This run uses the ASAP7 PDK with modified .lib files. The gates' delay, capacitance and power values were changed, so the results differ from those of the original ASAP7. The other PDK files (.lef, .gds, wire RC) are unchanged.

### src/rtl/rbcp_pkg.sv
// Shared RBCP widths, status window offset and state/decode enums for the
// RBCP register responder.
package rbcp_pkg;

  localparam int RBCP_ADDR_W = 32;
  localparam int RBCP_DATA_W = 8;
  localparam int IDX_W       = 7;

  localparam logic [RBCP_ADDR_W-1:0] STAT_OFFSET = 32'h80;

  typedef enum logic [1:0] {
    IDLE,
    DECODE,
    RESP
  } state_e;

  typedef enum logic [1:0] {
    HIT_RW,
    HIT_RO,
    MISS
  } decode_e;

endpackage

### src/rtl/rbcp_addr_decode.sv
// Combinational RBCP window decode: classifies a latched address as control
// register, status byte or miss, and returns the index inside that bank.
module rbcp_addr_decode
  import rbcp_pkg::*;
#(
  parameter logic [RBCP_ADDR_W-1:0] BASE_ADDR = '0,
  parameter int                     NUM_REGS  = 16,
  parameter int                     NUM_STAT  = 8
) (
  input  logic [RBCP_ADDR_W-1:0] addr_i,
  output decode_e                region_o,
  output logic [IDX_W-1:0]       index_o
);

  logic [RBCP_ADDR_W-1:0] off;

  // Offset wraps, so addresses below BASE_ADDR land far out of range.
  // NOTE: every always_comb output gets a default first so no path infers a latch.
  always_comb begin
    off      = addr_i - BASE_ADDR;
    region_o = MISS;
    index_o  = '0;
    if (off < RBCP_ADDR_W'(NUM_REGS)) begin
      region_o = HIT_RW;
      index_o  = off[IDX_W-1:0];
    end else if ((off >= STAT_OFFSET) &&
                 (off < STAT_OFFSET + RBCP_ADDR_W'(NUM_STAT))) begin
      region_o = HIT_RO;
      index_o  = IDX_W'(off - STAT_OFFSET);
    end
  end

endmodule

### src/rtl/rbcp_reg_responder.sv
// RBCP responder: host-writable control bank plus read-only status bytes.
// Define RBCP_REG_WSTB_EN to build the per-register write strobes on REG_WSTB.
module rbcp_reg_responder
  import rbcp_pkg::*;
#(
  parameter logic [RBCP_ADDR_W-1:0]    BASE_ADDR = 32'h0000_0000,
  parameter int                        NUM_REGS  = 16,
  parameter int                        NUM_STAT  = 8,
  parameter logic [NUM_REGS*8-1:0]     RESET_VAL = '0
) (
  input  logic                         CLK,
  input  logic                         RST,
  input  logic                         RBCP_ACT,
  input  logic [RBCP_ADDR_W-1:0]       RBCP_ADDR,
  input  logic [RBCP_DATA_W-1:0]       RBCP_WD,
  input  logic                         RBCP_WE,
  input  logic                         RBCP_RE,
  output logic                         RBCP_ACK,
  output logic [RBCP_DATA_W-1:0]       RBCP_RD,
  output logic [NUM_REGS*8-1:0]        REG_OUT,
  input  logic [NUM_STAT*8-1:0]        STAT_IN,
  output logic [NUM_REGS-1:0]          REG_WSTB
);

  state_e                   state_q;
  logic [RBCP_ADDR_W-1:0]   addr_q;
  logic [RBCP_DATA_W-1:0]   wd_q;
  logic                     write_q;
  logic                     ack_q;
  logic [RBCP_DATA_W-1:0]   rd_q;
  logic [NUM_REGS*8-1:0]    reg_q;

  decode_e                  region;
  logic [IDX_W-1:0]         index;
  logic [RBCP_DATA_W-1:0]   rd_d;
  logic                     commit_wr;

  rbcp_addr_decode #(
    .BASE_ADDR (BASE_ADDR),
    .NUM_REGS  (NUM_REGS),
    .NUM_STAT  (NUM_STAT)
  ) u_decode (
    .addr_i   (addr_q),
    .region_o (region),
    .index_o  (index)
  );

  assign commit_wr = (state_q == DECODE) && write_q && (region == HIT_RW);

  // Status bytes are sampled here, in the DECODE cycle.
  always_comb begin
    rd_d = '0;
    if (!write_q && region == HIT_RW) begin
      for (int i = 0; i < NUM_REGS; i++)
        if (index == IDX_W'(i)) rd_d = reg_q[i*RBCP_DATA_W +: RBCP_DATA_W];
    end else if (!write_q && region == HIT_RO) begin
      for (int j = 0; j < NUM_STAT; j++)
        if (index == IDX_W'(j)) rd_d = STAT_IN[j*RBCP_DATA_W +: RBCP_DATA_W];
    end
  end

  // NOTE: state uses non-blocking assignments so every flop samples pre-edge values.
  always_ff @(posedge CLK) begin
    if (RST) begin
      state_q <= IDLE;
      addr_q  <= '0;
      wd_q    <= '0;
      write_q <= 1'b0;
      ack_q   <= 1'b0;
      rd_q    <= '0;
      // NOTE: the control bank is a flop array, so it reloads its image on reset.
      reg_q   <= RESET_VAL;
    end else begin
      case (state_q)
        IDLE: begin
          ack_q <= 1'b0;
          rd_q  <= '0;
          if (RBCP_ACT && (RBCP_WE ^ RBCP_RE)) begin
            addr_q  <= RBCP_ADDR;
            wd_q    <= RBCP_WD;
            write_q <= RBCP_WE;
            state_q <= DECODE;
          end
        end
        DECODE: begin
          // The write commits even if ACT drops in this cycle.
          if (commit_wr) begin
            for (int i = 0; i < NUM_REGS; i++)
              if (index == IDX_W'(i)) reg_q[i*RBCP_DATA_W +: RBCP_DATA_W] <= wd_q;
          end
          if (!RBCP_ACT || region == MISS) begin
            state_q <= IDLE;
          end else begin
            state_q <= RESP;
            ack_q   <= 1'b1;
            rd_q    <= rd_d;
          end
        end
        RESP: begin
          ack_q   <= 1'b0;
          rd_q    <= '0;
          state_q <= IDLE;
        end
        default: state_q <= IDLE;
      endcase
    end
  end

  // A host dropping ACT during the response cycle sees no acknowledge.
  assign RBCP_ACK = ack_q & RBCP_ACT;
  assign RBCP_RD  = rd_q;
  assign REG_OUT  = reg_q;

`ifdef RBCP_REG_WSTB_EN
  logic [NUM_REGS-1:0] wstb_q;

  always_ff @(posedge CLK) begin
    if (RST)                        wstb_q <= '0;
    else if (commit_wr && RBCP_ACT) wstb_q <= NUM_REGS'(1) << index;
    else                            wstb_q <= '0;
  end

  assign REG_WSTB = wstb_q & {NUM_REGS{RBCP_ACT}};
`else
  assign REG_WSTB = '0;
`endif

endmodule

### config.mk
export PLATFORM = asap7
export DESIGN_NAME = rbcp_reg_responder
export DESIGN_NICKNAME = d
export VERILOG_FILES = /design/src/rtl/rbcp_pkg.sv /design/src/rtl/rbcp_addr_decode.sv /design/src/rtl/rbcp_reg_responder.sv
export SDC_FILE = /design/constraint.sdc
export NUM_CORES = 1
export LEC_CHECK = 0
export ABC_AREA = 1
export BUFFER_PORTS_ARGS = -buffer_cell BUFx3_ASAP7_75t_R
export CAP_MARGIN = 5
export CORE_AREA = 1 1 19.1 19.3
export CORNER = TC
export CTS_CLUSTER_DIAMETER = 10
export DETAILED_ROUTE_END_ITERATION = 7
export DIE_AREA = 0 0 20.1 20.3
export PLACE_DENSITY = 0.72
export SLEW_MARGIN = 25
export SYNTH_ARGS = -nofsm -noshare
export SYNTH_HDL_FRONTEND = slang
export SYNTH_HIERARCHICAL = 1
export SYNTH_MINIMUM_KEEP_SIZE = 0
export SYNTH_SLANG_ARGS = --single-unit
export TC_NLDM_LIB_FILES = /design/modified/asap7sc7p5t_AO_RVT_TT_nldm_211120.lib /design/modified/asap7sc7p5t_INVBUF_RVT_TT_nldm_220122.lib /design/modified/asap7sc7p5t_OA_RVT_TT_nldm_211120.lib /design/modified/asap7sc7p5t_SIMPLE_RVT_TT_nldm_211120.lib /design/modified/asap7sc7p5t_SEQ_RVT_TT_nldm_220123.lib
### constraint.sdc
# times in ps, capacitances in fF
create_clock -name CLK -period 563 [get_ports CLK]
set_input_delay 0 -clock CLK [delete_from_list [all_inputs] [get_ports CLK]]
set_output_delay 0 -clock CLK [all_outputs]
set_load 3 [all_outputs]
### asap7_excerpts/config.mk
# Some lines of asap7/config.mk
# A value set with ?= is a default, which the design's own settings replace.
export DONT_USE_CELLS          = *x1p*_ASAP7* *xp*_ASAP7*
export DONT_USE_CELLS          += SDF* ICG*
export MIN_ROUTING_LAYER       ?= M2
export MIN_CLK_ROUTING_LAYER   ?= M4
export MAX_ROUTING_LAYER       ?= M7
### asap7_excerpts/tech.lef
# Some lines of asap7/lef/asap7_tech_1x_201209.lef
LAYER M2
  TYPE ROUTING ;
  DIRECTION HORIZONTAL ;
  WIDTH 0.018 ;
  PITCH 0.045 0.036 ;
END M2
LAYER M3
  TYPE ROUTING ;
  DIRECTION VERTICAL ;
  PITCH 0.036 ;
  WIDTH 0.018 ;
END M3
LAYER M4
  TYPE ROUTING ;
  DIRECTION HORIZONTAL ;
  PITCH 0.048 ;
  WIDTH 0.024 ;
END M4
LAYER M5
  TYPE ROUTING ;
  DIRECTION VERTICAL ;
  PITCH 0.048 ;
  WIDTH 0.024 ;
END M5
LAYER M6
  TYPE ROUTING ;
  DIRECTION HORIZONTAL ;
  PITCH 0.064 ;
  WIDTH 0.032 ;
END M6
LAYER M7
  TYPE ROUTING ;
  DIRECTION VERTICAL ;
  PITCH 0.064 ;
  WIDTH 0.032 ;
  TYPE ROUTING ;
  DIRECTION VERTICAL ;
END M7
# Some lines of asap7/lef/asap7sc7p5t_28_R_1x_220121a.lef
SITE asap7sc7p5t
  CLASS CORE ;
  SIZE 0.054 BY 0.270 ;
END asap7sc7p5t
### asap7_excerpts/setRC.tcl
# Some lines of asap7/setRC.tcl
# kohm/um and fF/um, for estimates until the routed wires are extracted.
set_layer_rc -layer M2 -resistance 4.62311E-02 -capacitance 1.84542E-01
set_layer_rc -layer M3 -resistance 3.63251E-02 -capacitance 1.53955E-01
set_layer_rc -layer M4 -resistance 2.03083E-02 -capacitance 1.89434E-01
set_layer_rc -layer M5 -resistance 1.93005E-02 -capacitance 1.71593E-01
set_layer_rc -layer M6 -resistance 1.18619E-02 -capacitance 1.76146E-01
set_layer_rc -layer M7 -resistance 1.25311E-02 -capacitance 1.47030E-01
set_wire_rc -signal -resistance 3.23151E-02 -capacitance 1.73323E-01
set_wire_rc -clock -resistance 5.13971E-02 -capacitance 1.44549E-01
### asap7_excerpts/modified/cells.lib
/* Modified .lib (not the original ASAP7 values) */
/* An excerpt, not the whole library; the values are the modified ones that the flow read. Cells:
   for some kinds of gate, the type with the most instances after synthesis (run 1). It also covers
   part of the worst setup path after layout (run 1). Some of that path's arcs have their delay
   table, with only the index points near the path's slews and loads. Where several tables fit an
   arc's edges, the slowest sets its delay; tables that set no delay on this path are left out.
   Further tables are examples, with their first few index points only. All files have the units and
   conditions of the first. Everything else is left out. */
/* /design/modified/asap7sc7p5t_AO_RVT_TT_nldm_211120.lib (modified) */
library (asap7sc7p5t_AO_RVT_TT_nldm_211120) {
  delay_model : table_lookup;
  capacitive_load_unit (1,ff);
  leakage_power_unit : "1pW";
  time_unit : "1ps";
  voltage_unit : "1V";
  nom_voltage : 0.7;
  lu_table_template (delay_template_7x7_x1) {
    variable_1 : input_net_transition;
    variable_2 : total_output_net_capacitance;
  }
  cell (AO21x1_ASAP7_75t_R) {
    area : 0.08748;
    leakage_power () {
      value : 138.32;
    }
    pin (Y) {
      direction : output;
      function : "(A1 * A2) + (B)";
    }
    pin (A1) {
      direction : input;
      capacitance : 0.556025;
    }
    pin (A2) {
      direction : input;
      capacitance : 0.57002;
    }
    pin (B) {
      direction : input;
      capacitance : 0.570737;
    }
  }
  cell (AO22x1_ASAP7_75t_R) {
    area : 0.13122;
    pin (Y) {
      direction : output;
      function : "(A1 * A2) + (B1 * B2)";
      timing () {
        related_pin : "B1";
        timing_sense : positive_unate;
        timing_type : combinational;
        when : "(!A1 * A2 * B2)";
        cell_fall (delay_template_7x7_x1) {
          index_1 ("20, 40, 80");
          index_2 ("0.72, 1.44");
          values ( \
            "27.9792, 31.1253", \
            "33.8379, 36.9907", \
            "42.7561, 46.0612" \
          );
        }
      }
    }
    pin (A1) {
      direction : input;
      capacitance : 0.373286;
    }
    pin (A2) {
      direction : input;
      capacitance : 0.408576;
    }
    pin (B1) {
      direction : input;
      capacitance : 0.396932;
    }
    pin (B2) {
      direction : input;
      capacitance : 0.423442;
    }
  }
}
/* /design/modified/asap7sc7p5t_INVBUF_RVT_TT_nldm_220122.lib (modified) */
library (asap7sc7p5t_INVBUF_RVT_TT_nldm_211120) {
  lu_table_template (delay_template_7x7_x1) {
    variable_1 : input_net_transition;
    variable_2 : total_output_net_capacitance;
  }
  power_lut_template (power_template_7x7_x1) {
    variable_1 : input_transition_time;
    variable_2 : total_output_net_capacitance;
  }
  cell (BUFx2_ASAP7_75t_R) {
    area : 0.0729;
    leakage_power () {
      value : 201.91;
    }
    pin (Y) {
      direction : output;
      function : "A";
      timing () {
        related_pin : "A";
        timing_sense : positive_unate;
        timing_type : combinational;
        cell_fall (delay_template_7x7_x1) {
          index_1 ("10, 20");
          index_2 ("1.44, 2.88");
          values ( \
            "32.2469, 37.1595", \
            "38.1349, 42.9106" \
          );
        }
      }
    }
    pin (A) {
      direction : input;
      capacitance : 0.635792;
    }
  }
  cell (INVx1_ASAP7_75t_R) {
    area : 0.04374;
    leakage_power () {
      value : 72.6455;
    }
    pin (Y) {
      direction : output;
      function : "!A";
      timing () {
        related_pin : "A";
        timing_sense : negative_unate;
        timing_type : combinational;
        cell_rise (delay_template_7x7_x1) {
          index_1 ("20, 40, 80");
          index_2 ("1.44, 2.88");
          values ( \
            "16.4901, 22.8578", \
            "22.3545, 30.495", \
            "30.3732, 41.84" \
          );
        }
      }
      internal_power () {
        related_pin : "A";
        rise_power (power_template_7x7_x1) {
          index_1 ("5, 10, 20");
          index_2 ("0.72, 1.44, 2.88");
          values ( \
            "0.130086, 0.13349, 0.135789", \
            "0.124374, 0.127585, 0.128568", \
            "0.122371, 0.1244, 0.128435" \
          );
        }
      }
    }
    pin (A) {
      direction : input;
      capacitance : 0.700519;
    }
  }
}
/* /design/modified/asap7sc7p5t_OA_RVT_TT_nldm_211120.lib (modified) */
library (asap7sc7p5t_OA_RVT_TT_nldm_211120) {
  lu_table_template (delay_template_7x7_x1) {
    variable_1 : input_net_transition;
    variable_2 : total_output_net_capacitance;
  }
  power_lut_template (power_template_7x7_x1) {
    variable_1 : input_transition_time;
    variable_2 : total_output_net_capacitance;
  }
  cell (OA21x2_ASAP7_75t_R) {
    area : 0.10206;
    leakage_power () {
      value : 179.6;
    }
    pin (Y) {
      direction : output;
      function : "(A1 * B) + (A2 * B)";
      internal_power () {
        related_pin : "B";
        when : "(!A1 * A2)";
        rise_power (power_template_7x7_x1) {
          index_1 ("5, 10, 20");
          index_2 ("1.44, 2.88");
          values ( \
            "0.145887, 0.152937", \
            "0.142777, 0.149614", \
            "0.139262, 0.142428" \
          );
        }
      }
    }
    pin (A1) {
      direction : input;
      capacitance : 0.549137;
    }
    pin (A2) {
      direction : input;
      capacitance : 0.579042;
    }
    pin (B) {
      direction : input;
      capacitance : 0.566927;
    }
  }
  cell (OAI21x1_ASAP7_75t_R) {
    area : 0.11664;
    pin (Y) {
      direction : output;
      function : "(!A1 * !A2) + (!B)";
      timing () {
        related_pin : "A2";
        timing_sense : negative_unate;
        timing_type : combinational;
        cell_fall (delay_template_7x7_x1) {
          index_1 ("10, 20, 40");
          index_2 ("0.72, 1.44");
          values ( \
            "14.0001, 17.2246", \
            "17.0122, 20.6521", \
            "21.515, 25.9119" \
          );
        }
      }
    }
    pin (A1) {
      direction : input;
      capacitance : 1.10128;
    }
    pin (A2) {
      direction : input;
      capacitance : 0.942972;
    }
    pin (B) {
      direction : input;
      capacitance : 1.23818;
    }
  }
}
/* /design/modified/asap7sc7p5t_SIMPLE_RVT_TT_nldm_211120.lib (modified) */
library (asap7sc7p5t_SIMPLE_RVT_TT_nldm_211120) {
  lu_table_template (delay_template_7x7_x1) {
    variable_1 : input_net_transition;
    variable_2 : total_output_net_capacitance;
  }
  cell (AND3x1_ASAP7_75t_R) {
    area : 0.08748;
    leakage_power () {
      value : 92.6992;
    }
    pin (Y) {
      direction : output;
      function : "(A * B * C)";
      timing () {
        related_pin : "A";
        timing_sense : positive_unate;
        timing_type : combinational;
        cell_rise (delay_template_7x7_x1) {
          index_1 ("5, 10");
          index_2 ("0.72, 1.44, 2.88");
          values ( \
            "36.7974, 43.1518, 54.0191", \
            "38.9743, 45.4082, 56.1506" \
          );
        }
      }
    }
    pin (A) {
      direction : input;
      capacitance : 0.672321;
    }
    pin (B) {
      direction : input;
      capacitance : 0.630437;
    }
    pin (C) {
      direction : input;
      capacitance : 0.629611;
    }
  }
  cell (NAND2x1_ASAP7_75t_R) {
    area : 0.08748;
    leakage_power () {
      value : 88.4984;
    }
    pin (Y) {
      direction : output;
      function : "(!A) + (!B)";
    }
    pin (A) {
      direction : input;
      capacitance : 1.14861;
    }
    pin (B) {
      direction : input;
      capacitance : 1.14878;
    }
  }
  cell (NAND2x2_ASAP7_75t_R) {
    area : 0.1458;
    pin (Y) {
      direction : output;
      function : "(!A) + (!B)";
      timing () {
        related_pin : "B";
        timing_sense : negative_unate;
        timing_type : combinational;
        cell_rise (delay_template_7x7_x1) {
          index_1 ("10, 20, 40");
          index_2 ("1.44, 2.88, 5.76");
          values ( \
            "10.3979, 13.4792, 19.4146", \
            "13.5853, 17.0885, 23.0294", \
            "18.1652, 22.8729, 30.3829" \
          );
        }
      }
    }
    pin (A) {
      direction : input;
      capacitance : 2.22958;
    }
    pin (B) {
      direction : input;
      capacitance : 2.36584;
    }
  }
  cell (NOR2x1_ASAP7_75t_R) {
    area : 0.08748;
    leakage_power () {
      value : 84.5247;
    }
    pin (Y) {
      direction : output;
      function : "(!A * !B)";
      timing () {
        related_pin : "B";
        timing_sense : negative_unate;
        timing_type : combinational;
        cell_fall (delay_template_7x7_x1) {
          index_1 ("10, 20, 40, 80");
          index_2 ("1.44, 2.88, 5.76");
          values ( \
            "12.6959, 18.0893, 28.3566", \
            "16.3175, 21.8537, 32.2289", \
            "21.5318, 28.8247, 40.0332", \
            "28.5566, 38.6148, 53.5729" \
          );
        }
      }
    }
    pin (A) {
      direction : input;
      capacitance : 0.89121;
    }
    pin (B) {
      direction : input;
      capacitance : 0.90529;
    }
  }
  cell (OR3x1_ASAP7_75t_R) {
    area : 0.08748;
    leakage_power () {
      value : 136.325;
    }
    pin (Y) {
      direction : output;
      function : "(A) + (B) + (C)";
      timing () {
        related_pin : "A";
        timing_sense : positive_unate;
        timing_type : combinational;
        cell_rise (delay_template_7x7_x1) {
          index_1 ("5, 10, 20");
          index_2 ("0.72, 1.44, 2.88");
          values ( \
            "22.3519, 27.4932, 37.2636", \
            "25.1671, 30.2986, 40.0845", \
            "29.9971, 35.1411, 44.9376" \
          );
        }
      }
    }
    pin (A) {
      direction : input;
      capacitance : 0.603339;
    }
    pin (B) {
      direction : input;
      capacitance : 0.564123;
    }
    pin (C) {
      direction : input;
      capacitance : 0.564415;
    }
  }
  cell (TIELOx1_ASAP7_75t_R) {
    area : 0.04374;
    leakage_power () {
      value : 2.40061;
    }
    pin (L) {
      direction : output;
      function : "0";
    }
  }
  cell (XOR2x2_ASAP7_75t_R) {
    area : 0.16038;
    leakage_power () {
      value : 354.157;
    }
    pin (Y) {
      direction : output;
      function : "(A * !B) + (!A * B)";
      timing () {
        related_pin : "A";
        timing_sense : positive_unate;
        timing_type : combinational;
        when : "!B";
        cell_rise (delay_template_7x7_x1) {
          index_1 ("5, 10, 20");
          index_2 ("1.44, 2.88");
          values ( \
            "32.9242, 38.508", \
            "34.6483, 40.2283", \
            "37.8453, 43.3993" \
          );
        }
      }
    }
    pin (A) {
      direction : input;
      capacitance : 0.994504;
    }
    pin (B) {
      direction : input;
      capacitance : 1.04979;
    }
  }
}
/* /design/modified/asap7sc7p5t_SEQ_RVT_TT_nldm_220123.lib (modified) */
library (asap7sc7p5t_SEQ_RVT_TT_nldm_220123) {
  lu_table_template (delay_template_7x7) {
    variable_1 : input_net_transition;
    variable_2 : total_output_net_capacitance;
  }
  power_lut_template (passive_power_template_7x1) {
    variable_1 : input_transition_time;
  }
  cell (DFFHQNx1_ASAP7_75t_R) {
    area : 0.2916;
    leakage_power () {
      value : 225.142;
    }
    pin (QN) {
      direction : output;
      function : "IQN";
      timing () {
        related_pin : "CLK";
        timing_sense : non_unate;
        timing_type : rising_edge;
        cell_fall (delay_template_7x7) {
          index_1 ("20, 40");
          index_2 ("0.72, 1.44");
          values ( \
            "56.9596, 62.8725", \
            "63.3301, 69.2339" \
          );
        }
      }
    }
    pin (CLK) {
      direction : input;
      capacitance : 0.441504;
      internal_power () {
        when : "(!D * !QN)";
        fall_power (passive_power_template_7x1) {
          index_1 ("5, 10");
          values ( \
            "0.573837, 0.570405" \
          );
        }
      }
    }
    pin (D) {
      direction : input;
      capacitance : 0.519704;
    }
    ff (IQN,IQNN) {
      clocked_on : "CLK";
      next_state : "!D";
    }
  }
}
# results with the modified .lib
Cells and area after synthesis (run 1), for the excerpt's cell types:

Instances and area
* OA21x2: count 217, area 22.147 µm²
* INVx1: count 204, area 8.923 µm²
* DFFHQNx1: count 180, area 52.488 µm²
* NAND2x1: count 94, area 8.223 µm²
* BUFx2: count 65, area 4.738 µm²
* NOR2x1: count 64, area 5.599 µm²
* AO21x1: count 58, area 5.074 µm²
* NAND2x2: count 11, area 1.604 µm²
* AO22x1: count 11, area 1.443 µm²
* AND3x1: count 11, area 0.962 µm²
* OR3x1: count 7, area 0.612 µm²
* OAI21x1: count 6, area 0.700 µm²
* TIELOx1: count 2, area 0.087 µm²
* XOR2x2: count 1, area 0.160 µm²
* other types (20): count 226, area 31.522 µm²
* total: count 1157, area 144.284 µm²

Slew, load and delay along the final worst setup path (run 1):

Loads are pin plus wire capacitance. Wire resistance can move a delay away from a plain table lookup.

* path type: register to register
* launch clock arrival: 156.0 ps

Arcs
* DFFHQNx1: arc CLK -> QN, edge in and out rise -> fall, input wire delay 0.0 ps, input slew 29.6 ps, output load 0.88 fF, arc delay 61.3 ps
* INVx1: arc A -> Y, edge in and out fall -> rise, input wire delay 0.1 ps, input slew 22.4 ps, output load 1.72 fF, arc delay 18.4 ps
* NOR2x1: arc B -> Y, edge in and out rise -> fall, input wire delay 0.1 ps, input slew 22.4 ps, output load 1.52 fF, arc delay 17.2 ps
* NAND2x1: arc B -> Y, edge in and out fall -> rise, input wire delay 0.2 ps, input slew 19.7 ps, output load 2.08 fF, arc delay 19.4 ps
* NOR2x2: arc B -> Y, edge in and out rise -> fall, input wire delay 0.2 ps, input slew 26.2 ps, output load 5.76 fF, arc delay 23.7 ps
* NAND2x2: arc B -> Y, edge in and out fall -> rise, input wire delay 1.1 ps, input slew 30.5 ps, output load 5.66 fF, arc delay 26.3 ps
* AOI211x1: arc A2 -> Y, edge in and out rise -> fall, input wire delay 0.4 ps, input slew 34.6 ps, output load 7.69 fF, arc delay 60.8 ps
* INVx3: arc A -> Y, edge in and out fall -> rise, input wire delay 0.9 ps, input slew 104.6 ps, output load 3.15 fF, arc delay 28.5 ps
* NOR2x1: arc A -> Y, edge in and out rise -> fall, input wire delay 0.3 ps, input slew 33.9 ps, output load 3.40 fF, arc delay 30.3 ps
* NAND2x1: arc A -> Y, edge in and out fall -> rise, input wire delay 0.4 ps, input slew 55.9 ps, output load 2.74 fF, arc delay 36.4 ps
* NOR2x2: arc A -> Y, edge in and out rise -> fall, input wire delay 0.2 ps, input slew 40.6 ps, output load 4.24 fF, arc delay 27.2 ps
* BUFx6f: arc A -> Y, edge in and out fall -> fall, input wire delay 0.4 ps, input slew 29.4 ps, output load 8.77 fF, arc delay 44.3 ps
* AO22x1: arc B1 -> Y, edge in and out fall -> fall, input wire delay 2.5 ps, input slew 27.3 ps, output load 1.23 fF, arc delay 32.3 ps
* BUFx2: arc A -> Y, edge in and out fall -> fall, input wire delay 0.2 ps, input slew 15.2 ps, output load 1.08 fF, arc delay 34.1 ps
* AO21x1: arc B -> Y, edge in and out fall -> fall, input wire delay 0.1 ps, input slew 13.5 ps, output load 0.97 fF, arc delay 22.8 ps
* AOI221x1: arc C -> Y, edge in and out fall -> rise, input wire delay 0.1 ps, input slew 11.1 ps, output load 1.01 fF, arc delay 15.1 ps
* AOI21x1: arc A2 -> Y, edge in and out rise -> fall, input wire delay 0.1 ps, input slew 22.8 ps, output load 1.29 fF, arc delay 12.6 ps
* NOR2x1: arc A -> Y, edge in and out fall -> rise, input wire delay 0.2 ps, input slew 38.4 ps, output load 1.32 fF, arc delay 21.6 ps
* OAI21x1: arc A2 -> Y, edge in and out rise -> fall, input wire delay 0.2 ps, input slew 22.1 ps, output load 0.69 fF, arc delay 17.3 ps

* arrival time: 713.0 ps
* data required time: 709.7 ps
* setup slack: -3.3 ps

# results with the modified .lib
==> flow_summary.ini, run 1 <==
[logic_synthesis]
synth_area_leaders = DFFHQNx1 (36%), OA21x2 (15%), INVx1 (6.2%)
synthArstFlopShare_pct = 0
syn_inst = 1157
synth_most_common_cell = OA21x2
yosysUniqueCellTypes = 34
syn_area_um2 = 144
synthTopCellsByCount = OA21x2 (217), INVx1 (204), DFFHQNx1 (180)
synth_warnings = 33
postSynthAreaPerCell_um2 = 0.125
synth-seq-area-share_pct = 36.4
ys_seq_elements = 180
yosysTopAreaCellShare_pct = 36.4
synth_area_leader_cell = DFFHQNx1
ys.flop_type = DFFHQNx1

[clock_tree]
cts_buffers = 17
clkSlewWorstSetupHoldPaths_ps = 32
cts_tree = done
cts.sinks = 180
cts_root_buffer = BUFx4
clkLatencyLatePin_ps = 159
h-tree-depth = 4
clock_path_buffers = 2

[setup_path]
arrival_ps = 713
worst-endpoint-required_ps = 710
worstReg2RegStart = addr_q[23]
crit_path_start = addr_q[23]
path_class = flip-flop to flip-flop
worst_setup_path_start_kind = flip-flop
crit_path_end_kind = flip-flop
crit_fanout = 7

[sta]
relSlewSlack_pct = 37.2
period_minus_slack_ps = 566
hold-worst-slack_ps = 5.10
fin_skew_ps = 10.4
finalCritPeriodShare_pct = 101
rsz0062_at_grt = true
setup_viol = 1
setup_slack_ps = -3.28
clock.fmax_mhz = 1770
slew_viol_final = 0
worst_pin_slew_ps = 201
hold_viol_final = 0

[detailed_routing]
drt_first_pass_iters = 4
drc = 0
avgViaCountPerCell = 6.99
wl_per_cell_um = 2.37
ant_nets = 0
wl_m4_um = 505
drtIter0Drc = 288
num_vias = 13526
routed-wl-m3_um = 2260
routed_wl_um = 4580
routedLengthm2_um = 1610

[pwr]
power_mw = 0.853
p_leak_nw = 261
power.density_nw_per_um2 = 4220
ir_worst_vdd_mv = 2.12

[floorplan]
core-area_um2 = 326
die_y_um = 20.3
rows = 67
die_x_um = 20.1
io_pins = 262
dieArea_um2 = 408
initial_core_util_pct = 44.2

[min_path]
min_path_type = input port to flip-flop
hold_path_startpoint = STAT_IN[60]

[place]
gp_congestion = 0.592
place_hpwl_um = 2960
port_buffers = 245
dp.cells = 1508

[global_routing]
grt_use_total_pct = 12.7
grt_pass1_wl_um = 6450
grt.overflow.total = 0
grt_max_degree = 66
grt_pass1_vias = 12007

[outcome]
violations = negative setup slack
status = finished with violations

[final_layout]
fin_cells = 1934
drive_above_1_share_pct = 57.2
diodes = 0
nets = 1896
area_growth_pct = 40.1

[job]
maxCapViolations = 0
-- power by group --
group,switching (mW),internal [mW]
sequential,0.00251,0.386
clock,0.153,0.158
combinational,0.0678,0.0854
-- layout by cell type (no fill, tap or decap), types with 2 or more instances in the layout --
cell type / n
OA21x2: 217
BUFx10: 16
BUFx3: 279
OAI21x1: 6
INVx5: 2
NOR3x1: 16
NAND2x1: 88
INVx3: 10
OA211x2: 50
AOI211x1: 7
AND3x1: 11
INVx4: 4
AO31x2: 4
NOR2x2: 8
AND4x1: 2
AOI21x1: 54
AOI221x1: 21
INVx1: 202
BUFx4f: 3
OR3x1: 7
AO22x1: 11
TIELOx1: 19
NAND2x2: 17
NAND3x1: 13
NOR2x1: 61
AOI22x1: 14
NOR3x2: 6
BUFx6f: 14
AO21x1: 58
INVx2: 8
DFFHQNx1: 180
AND2x2: 8
BUFx2: 377
-- worst max-delay path, cell delays in order, from the launching register on --
cell	delay, ps
DFFHQNx1	61
INVx1	18
NOR2x1	17
NAND2x1	19
NOR2x2	24
NAND2x2	26
AOI211x1	61
INVx3	28
NOR2x1	30
NAND2x1	36
NOR2x2	27
BUFx6f	44
AO22x1	32
BUFx2	34
AO21x1	23
AOI221x1	15
AOI21x1	13
NOR2x1	22
OAI21x1	17
-- through the flow --
step	setup slack (ps)	util, %	TNS (ps)	instance area, um2
floorplan	38.8	-	0	145
global placement	19.6	51.2	0	167
detailed placement	14.6	51.2	0	167
CTS	1.00	59.5	0	194
global route	-22.9	62.0	-125	202
finish	-3.28	62.0	-3.28	202
-- flip-flops by register name (all words and copies together), names as in the netlist --
signal and flops:
RBCP_RD 8, REG_OUT 128, ack_q 1, addr_q 32
state_q 2, wd_q 8, write_q 1
-- kinds of logic (layout without fill, tap and decap cells) --
kind of cell,Yosys count,after routing,synth area share [%]
AOI/OAI and AO/OA,442,442,34.6
and+or+nand+nor,238,240,17.4
DFF,180,180,36.4
xor gates and xnor gates,1,1,0.111
other,2,19,0.0606
buffers and inverters,294,918,11.4
-- per-layer routing --
layer	GRT usage, %	share of wire (%)
M2	28.6	35
M3	26.1	49
M4	3.37	11
M5	3.50	4.4
M6	0	0
M7	0	0
-- path summary, 6_finish.rpt --
kind | slack (ps) | to | cells after the start
setup / recovery | -3 | RBCP_RD[7] | 18
hold / removal | 5 | RBCP_RD[4] | 10
setup reg to reg | -3 | RBCP_RD[7] | 18
hold reg to reg | 82 | RBCP_RD[1] | 3
-- area by class of cell --
class	count	area [um2]
repair buffers	673	54.5
tie cells	19	0.831
inverters	213	9.55
multi-input cells	683	76.3
clock buffers	18	3.44
fillers	1510	124
well taps	134	3.91
clock inverters	14	1.15
flip-flops and latches	180	52.5
-- what timing repair did --
item / CTS / global route
hold endpoints to repair: 76 / 8
setup buffers: 0 / 16
hold buffers: 309 / 67
endpoints found under the setup margin: 0 / 46
resized for setup: 0 / 26
(Power assumes the default switching activity.)
==> run 2, diff against run 1 <==
Settings changed: ABC_AREA 1 to 0, CORE_AREA 1 1 19.1 19.3 to 1 1 18.8 19, DIE_AREA 0 0 20.1 20.3 to 0 0 19.8 20.
# results with the modified .lib
==> run 2 against run 1 <==
Against the previous run: routed wire length up 7.2%; the run still ends with negative setup slack unresolved; sequential cell count unchanged; clock skew about the same; non-clock buffer count down 19; highest routed layer is now M6; critical path depth down 8.
==> flow_summary.ini, run 2 <==
[pwr]
power.density_nw_per_um2 = 4320
ir_worst_vdd_mv = 2.10
p_leak_nw = 281
p_sw_share_pct = 25.7
pwr-share-seq_pct = 45.6
pwr-share-clk_pct = 37.2
cellInternalPower_mw = 0.634
power.switching_mw = 0.220
p_comb_share_pct = 17.2

[logic_synthesis]
ys.flop_type = DFFHQNx1
synth_most_common_cell = INVx1
synthArstFlopShare_pct = 0
ys_seq_elements = 180
synthTopCellsByCount = INVx1 (195), DFFHQNx1 (180), OA211x2 (180)
postSynthAreaPerCell_um2 = 0.121
syn_area_um2 = 140
syn_inst = 1160
synth_area_leader_cell = DFFHQNx1
yosysTopAreaCellShare_pct = 37.4
synth_warnings = 33
synth-seq-area-share_pct = 37.4
yosysUniqueCellTypes = 36
synth_area_leaders = DFFHQNx1 (37%), OA211x2 (15%), AO21x1 (6.7%)

[setup_path]
worst_setup_path_start_kind = flip-flop
slowest_stage = OR5x1
slowest_delay_ps = 103
cp_cell_sequence = INVx1 -> OR4x1 -> OR4x1 -> OR3x1 -> OR5x1 -> BUFx6f -> OR3x1 -> BUFx6f -> NAND2x1 -> OA211x2
path_class = flip-flop to flip-flop
arrival_ps = 801
crit_family = simple AND/OR/NAND/NOR gates
path_buf_inv = 3
crit_path_end_kind = flip-flop
crit_fanout = 8
worst-endpoint-required_ps = 700

[detailed_routing]
wl_per_cell_um = 2.61
routed_wl_um = 4910
highest_layer = M6
routed-wl-m3_um = 2480
num_vias = 14282
drtIter0Drc = 501
avgViaCountPerCell = 7.59
routedLengthm2_um = 1620
ant_nets = 0
wl_m4_um = 654
drt_first_pass_iters = 5
drc = 0

[sta]
worst_pin_slew_ps = 237
setup_tns_ps = -11368
setup_slack_ps = -101
fin_skew_ps = 10.4
clock.fmax_mhz = 1510
period_minus_slack_ps = 664
finalCritPeriodShare_pct = 118
setup_viol = 136
rsz0062_at_grt = true
hold_viol_final = 0
relSlewSlack_pct = 25.8
slew_viol_final = 0

[final_layout]
nets = 1846
final_core_util_pct = 62.5
diodes = 0
final_cell_mix = BUFx3 (310), BUFx2 (302), INVx1 (188)
final_common_cell = BUFx3
fillers = 1551
drive_above_1_share_pct = 55.1
largest_reg_flops = 128
area_growth_pct = 41.1

[floorplan]
dieArea_um2 = 396
initial_core_util_pct = 44.3
io_pins = 262
die_y_um = 20
die_x_um = 19.8
rows = 66
core-area_um2 = 317

[global_routing]
grt_pass1_wl_um = 7130
grt_pass1_vias = 12642
grt_max_degree = 96
grt_use_total_pct = 14.4
grt.overflow.total = 0

[clock_tree]
cts_tree = done
clock_path_buffers = 2
clkLatencyLatePin_ps = 157
cts_root_buffer = BUFx4
cts.sinks = 180
h-tree-depth = 4
cts_buffers = 17
clkSlewWorstSetupHoldPaths_ps = 32

[min_path]
min_path_type = input port to flip-flop

[outcome]
violations = negative setup slack
status = finished with violations

[place]
gp_congestion = 0.620
port_buffers = 245
place_hpwl_um = 3170

[job]
maxCapViolations = 0
## run 2: power groups by stage
| stage | sequential (mW) | clock (mW) | combinational [mW] |
|---|---|---|---|
| 5_1_grt | 0.390 | 0.327 | 0.151 |
| 6_report | 0.389 | 0.317 | 0.147 |
| 4_1_cts | 0.389 | 0.316 | 0.142 |
| 3_3_place_gp | 0.406 | 0 | 0.0924 |
| 2_1_floorplan | 0.406 | 0 | 0.0682 |
| 3_5_place_dp | 0.406 | 0 | 0.0944 |
## run 2: worst paths after layout
check                   start  cells past startpoint  slack (ps)     endpoint
hold reg to reg         ack_q                      1          60        ack_q
hold / removal    STAT_IN[51]                      7           3   RBCP_RD[3]
setup reg to reg   addr_q[24]                     10        -101  REG_OUT[40]
setup / recovery   addr_q[24]                     10        -101  REG_OUT[40]
## run 2: tightest hold or removal path: cells and delay by family
family	cells	cell delay, ps
buf+inv	3	78
compound gates	3	55
simple gates	1	28
## run 2: metal layers
layer	track usage, %	up-vias
M7	0	-
M6	0	0
M5	3.49	4
M4	3.97	216
M3	30.6	1365
M2	31.6	7530
M1	-	5167
## run 2: area by class of cell
| type | count | area (um2) | area share (%) |
|---|---|---|---|
| inverters | 195 | 8.66 | 4.38 |
| flip-flops and latches | 180 | 52.5 | 26.5 |
| clock inverters | 12 | 1.06 | 0.538 |
| repair buffers | 654 | 55.6 | 28.1 |
| clock buffers | 19 | 3.62 | 1.83 |
| tie cells | 19 | 0.831 | 0.420 |
| well taps | 132 | 3.85 | 1.95 |
| multi-input cells | 670 | 71.6 | 36.2 |
## run 2: repair_timing
action | CTS | global route
resized for setup | 39 | 6
gates cloned | 8 | 1
hold buffers | 298 | 0
setup endpoints to repair | 136 | 136
pin swaps | 28 | 8
hold endpoints to repair | 51 | 0
setup buffers | 15 | 0
## run 2: metrics by stage
step / hold WS [ps] / setup WS (ps) / cells / area [um2] / power, mW
finish: 3.36 / -101 / 1881 / 198 / 0.853
global route: 2.72 / -116 / 1881 / 198 / 0.867
CTS: 0.825 / -98.4 / 1881 / 197 / 0.847
detailed placement: 59.4 / -113 / 1530 / 167 / 0.501
global placement: 59.1 / -115 / 1527 / 167 / 0.498
floorplan: 30.1 / -149 / 1177 / 143 / 0.474
## run 2: cell families (layout without fill, tap and decap cells)
logic type / after synthesis / count (layout) / share of synthesized area, %
AO/OA/AOI/OAI: 387 / 387 / 31.1
XOR/XNOR: 1 / 1 / 0.114
buffers and inverters: 313 / 880 / 13.1
flip-flops: 180 / 180 / 37.4
other: 2 / 19 / 0.0624
AND/OR/NAND/NOR: 277 / 282 / 18.1
==> run 3, diff against run 2 <==
Settings changed: PLACE_DENSITY 0.72 to 0.75, SKIP_LAST_GASP set to 1.
Clock period 563 ps to 550 ps, I/O delays scaled along.
# results with the modified .lib
==> run 3 against run 2 <==
Against the previous run: sequential power rose by 3%; first-iteration DRC count fell by 1.2%; setup slack got worse by 32 ps; power rose by 4.2%; non-clock buffer count rose by 25; the run still ends with negative setup slack unresolved; sequential share of layout area fell by 0.43 points; largest cell class unchanged; critical path type unchanged; via count rose by 2.5%; routed wire length rose by 4.0%; hold slack got worse by 1.4 ps; combinational power rose by 7%; register-to-register slack got worse by 32 ps; global-route usage rose by 0.38 points.
==> flow_summary.ini, run 3 (synthesis results as in run 2) <==
[sta]
setup_viol = 136
fin_skew_ps = 14.9
clock.fmax_mhz = 1460
rsz0062_at_grt = true
setup_tns_ps = -15457
worst_pin_slew_ps = 175
period_minus_slack_ps = 684
relSlewSlack_pct = 45.3
hold_viol_final = 0
slew_viol_final = 0
setup_slack_ps = -134
hold-worst-slack_ps = 1.97
finalCritPeriodShare_pct = 124

[floorplan]
core-area_um2 = 317
rows = 66
io_pins = 262
die_x_um = 19.8
dieArea_um2 = 396
die_y_um = 20
initial_core_util_pct = 44.3

[pwr]
power.density_nw_per_um2 = 4430
power_mw = 0.890
p_leak_nw = 288
ir_worst_vdd_mv = 2.38

[outcome]
status = finished with violations
violations = negative setup slack

[final_layout]
diodes = 0
largest_reg_flops = 128
fin_cells = 1907
final_common_cell = BUFx2
drive_above_1_share_pct = 55.8
final_cell_mix = BUFx2 (319), BUFx3 (312), INVx1 (190)
nets = 1871
area_growth_pct = 43.4

[setup_path]
cp_cell_sequence = INVx1 -> OR4x1 -> OR5x1 -> OR3x1 -> OR5x1 -> BUFx6f -> OR3x1 -> BUFx6f -> NAND2x1 -> OA211x2
setup.worst_path.end = REG_OUT[40]
slowest_stage = OR5x1
worstReg2RegStart = addr_q[10]
path_class = flip-flop to flip-flop
crit_family = simple AND/OR/NAND/NOR gates
crit_path_end_kind = flip-flop
r2r_cells = 10
worst-endpoint-required_ps = 687
reg2reg_slack_ps = -134
path_buf_inv = 3
crit_path_start = addr_q[10]
critical_path_depth = 10
arrival_ps = 821
slowest_delay_ps = 100
r2r-end = REG_OUT[40]
worst_setup_path_start_kind = flip-flop
crit_fanout = 11

[min_path]
hold_path_startpoint = STAT_IN[5]
min_path_type = input port to flip-flop

[detailed_routing]
drc = 0
wl_m4_um = 735
routed-wl-m3_um = 2590
avgViaCountPerCell = 7.67
ant_nets = 0
wl_per_cell_um = 2.68
drtIter0Drc = 495
drt_first_pass_iters = 4
routed_wl_um = 5100
routedLengthm2_um = 1540
num_vias = 14636

[job]
maxCapViolations = 0

[place]
gp_congestion = 0.647
place_hpwl_um = 3260
port_buffers = 245
dp.cells = 1529
dp_worst_setup_slack_ps = -135

[global_routing]
grt_use_total_pct = 14.8
grt_max_degree = 53
grt_pass1_vias = 12976
grt_pass1_wl_um = 7300
grt.overflow.total = 0

[clock_tree]
h-tree-depth = 4
clock_path_buffers = 2
cts_tree = done
clkSlewWorstSetupHoldPaths_ps = 32
clkLatencyLatePin_ps = 162
cts_buffers = 17
cts_root_buffer = BUFx4
cts.sinks = 180
## run 3: power by group
group	switching (mW)	total (mW)	internal [mW]
registers	0.00352	0.399	0.395
logic	0.0686	0.158	0.0893
clock network	0.157	0.333	0.175
total	0.230	0.890	0.660
## run 3: metrics by stage
| stage | utilization (%) | instance area [um2] |
|---|---|---|
| after floorplan | - | 143 |
| after global placement | 52.5 | 166 |
| after detailed placement | 52.8 | 167 |
| after CTS | 62.5 | 198 |
| after global routing | 63.5 | 201 |
| final | 63.5 | 201 |
## run 3: worst min path at each step
stage	to	slack (ps)	cells after the start
2_1_floorplan	RBCP_RD[7]	30	2
3_3_place_gp	addr_q[28]	59	2
3_5_place_dp	RBCP_RD[7]	58	3
4_1_cts	RBCP_RD[6]	0.03	7
5_1_grt	RBCP_RD[5]	0.02	7
6_report	RBCP_RD[5]	2	7
## run 3: timing repair
| item | 4_1_cts | 5_1_grt |
|---|---|---|
| cloned | 8 | 6 |
| hold buffers | 305 | 10 |
| setup buffers | 10 | 7 |
| setup endpoints to repair | 136 | 138 |
| hold endpoints to repair | 52 | 6 |
| pin swaps | 11 | 29 |
| gates resized for setup | 38 | 29 |
## run 3: final cells by class
| type | count | area (um2) |
|---|---|---|
| Clock buffer | 20 | 3.79 |
| Clock inverter | 12 | 1.04 |
| Fill cell | 1492 | 116 |
| Inverter | 195 | 8.68 |
| Multi-Input combinational cell | 670 | 72.2 |
| Sequential cell | 180 | 52.5 |
| Tap cell | 132 | 3.85 |
| Tie cell | 19 | 0.831 |
| Timing Repair Buffer | 679 | 58.2 |
## run 3: worst reg2reg max path, stage by stage (launching register included)
cell	delay [ps]
DFFHQNx1	65
INVx1	15
OR4x1	68
OR5x1	100
OR3x1	74
OR5x1	90
BUFx6f	50
OR3x1	77
BUFx6f	57
NAND2x1	19
OA211x2	44
## run 3: layer usage
layer	part of all wire, %	GRT usage, %	up-vias
M1	-	-	5220
M2	30	30.6	7608
M3	51	31.8	1540
M4	14	4.90	266
M5	4.6	4.36	2
M6	0.039	0	0
M7	0	0	-
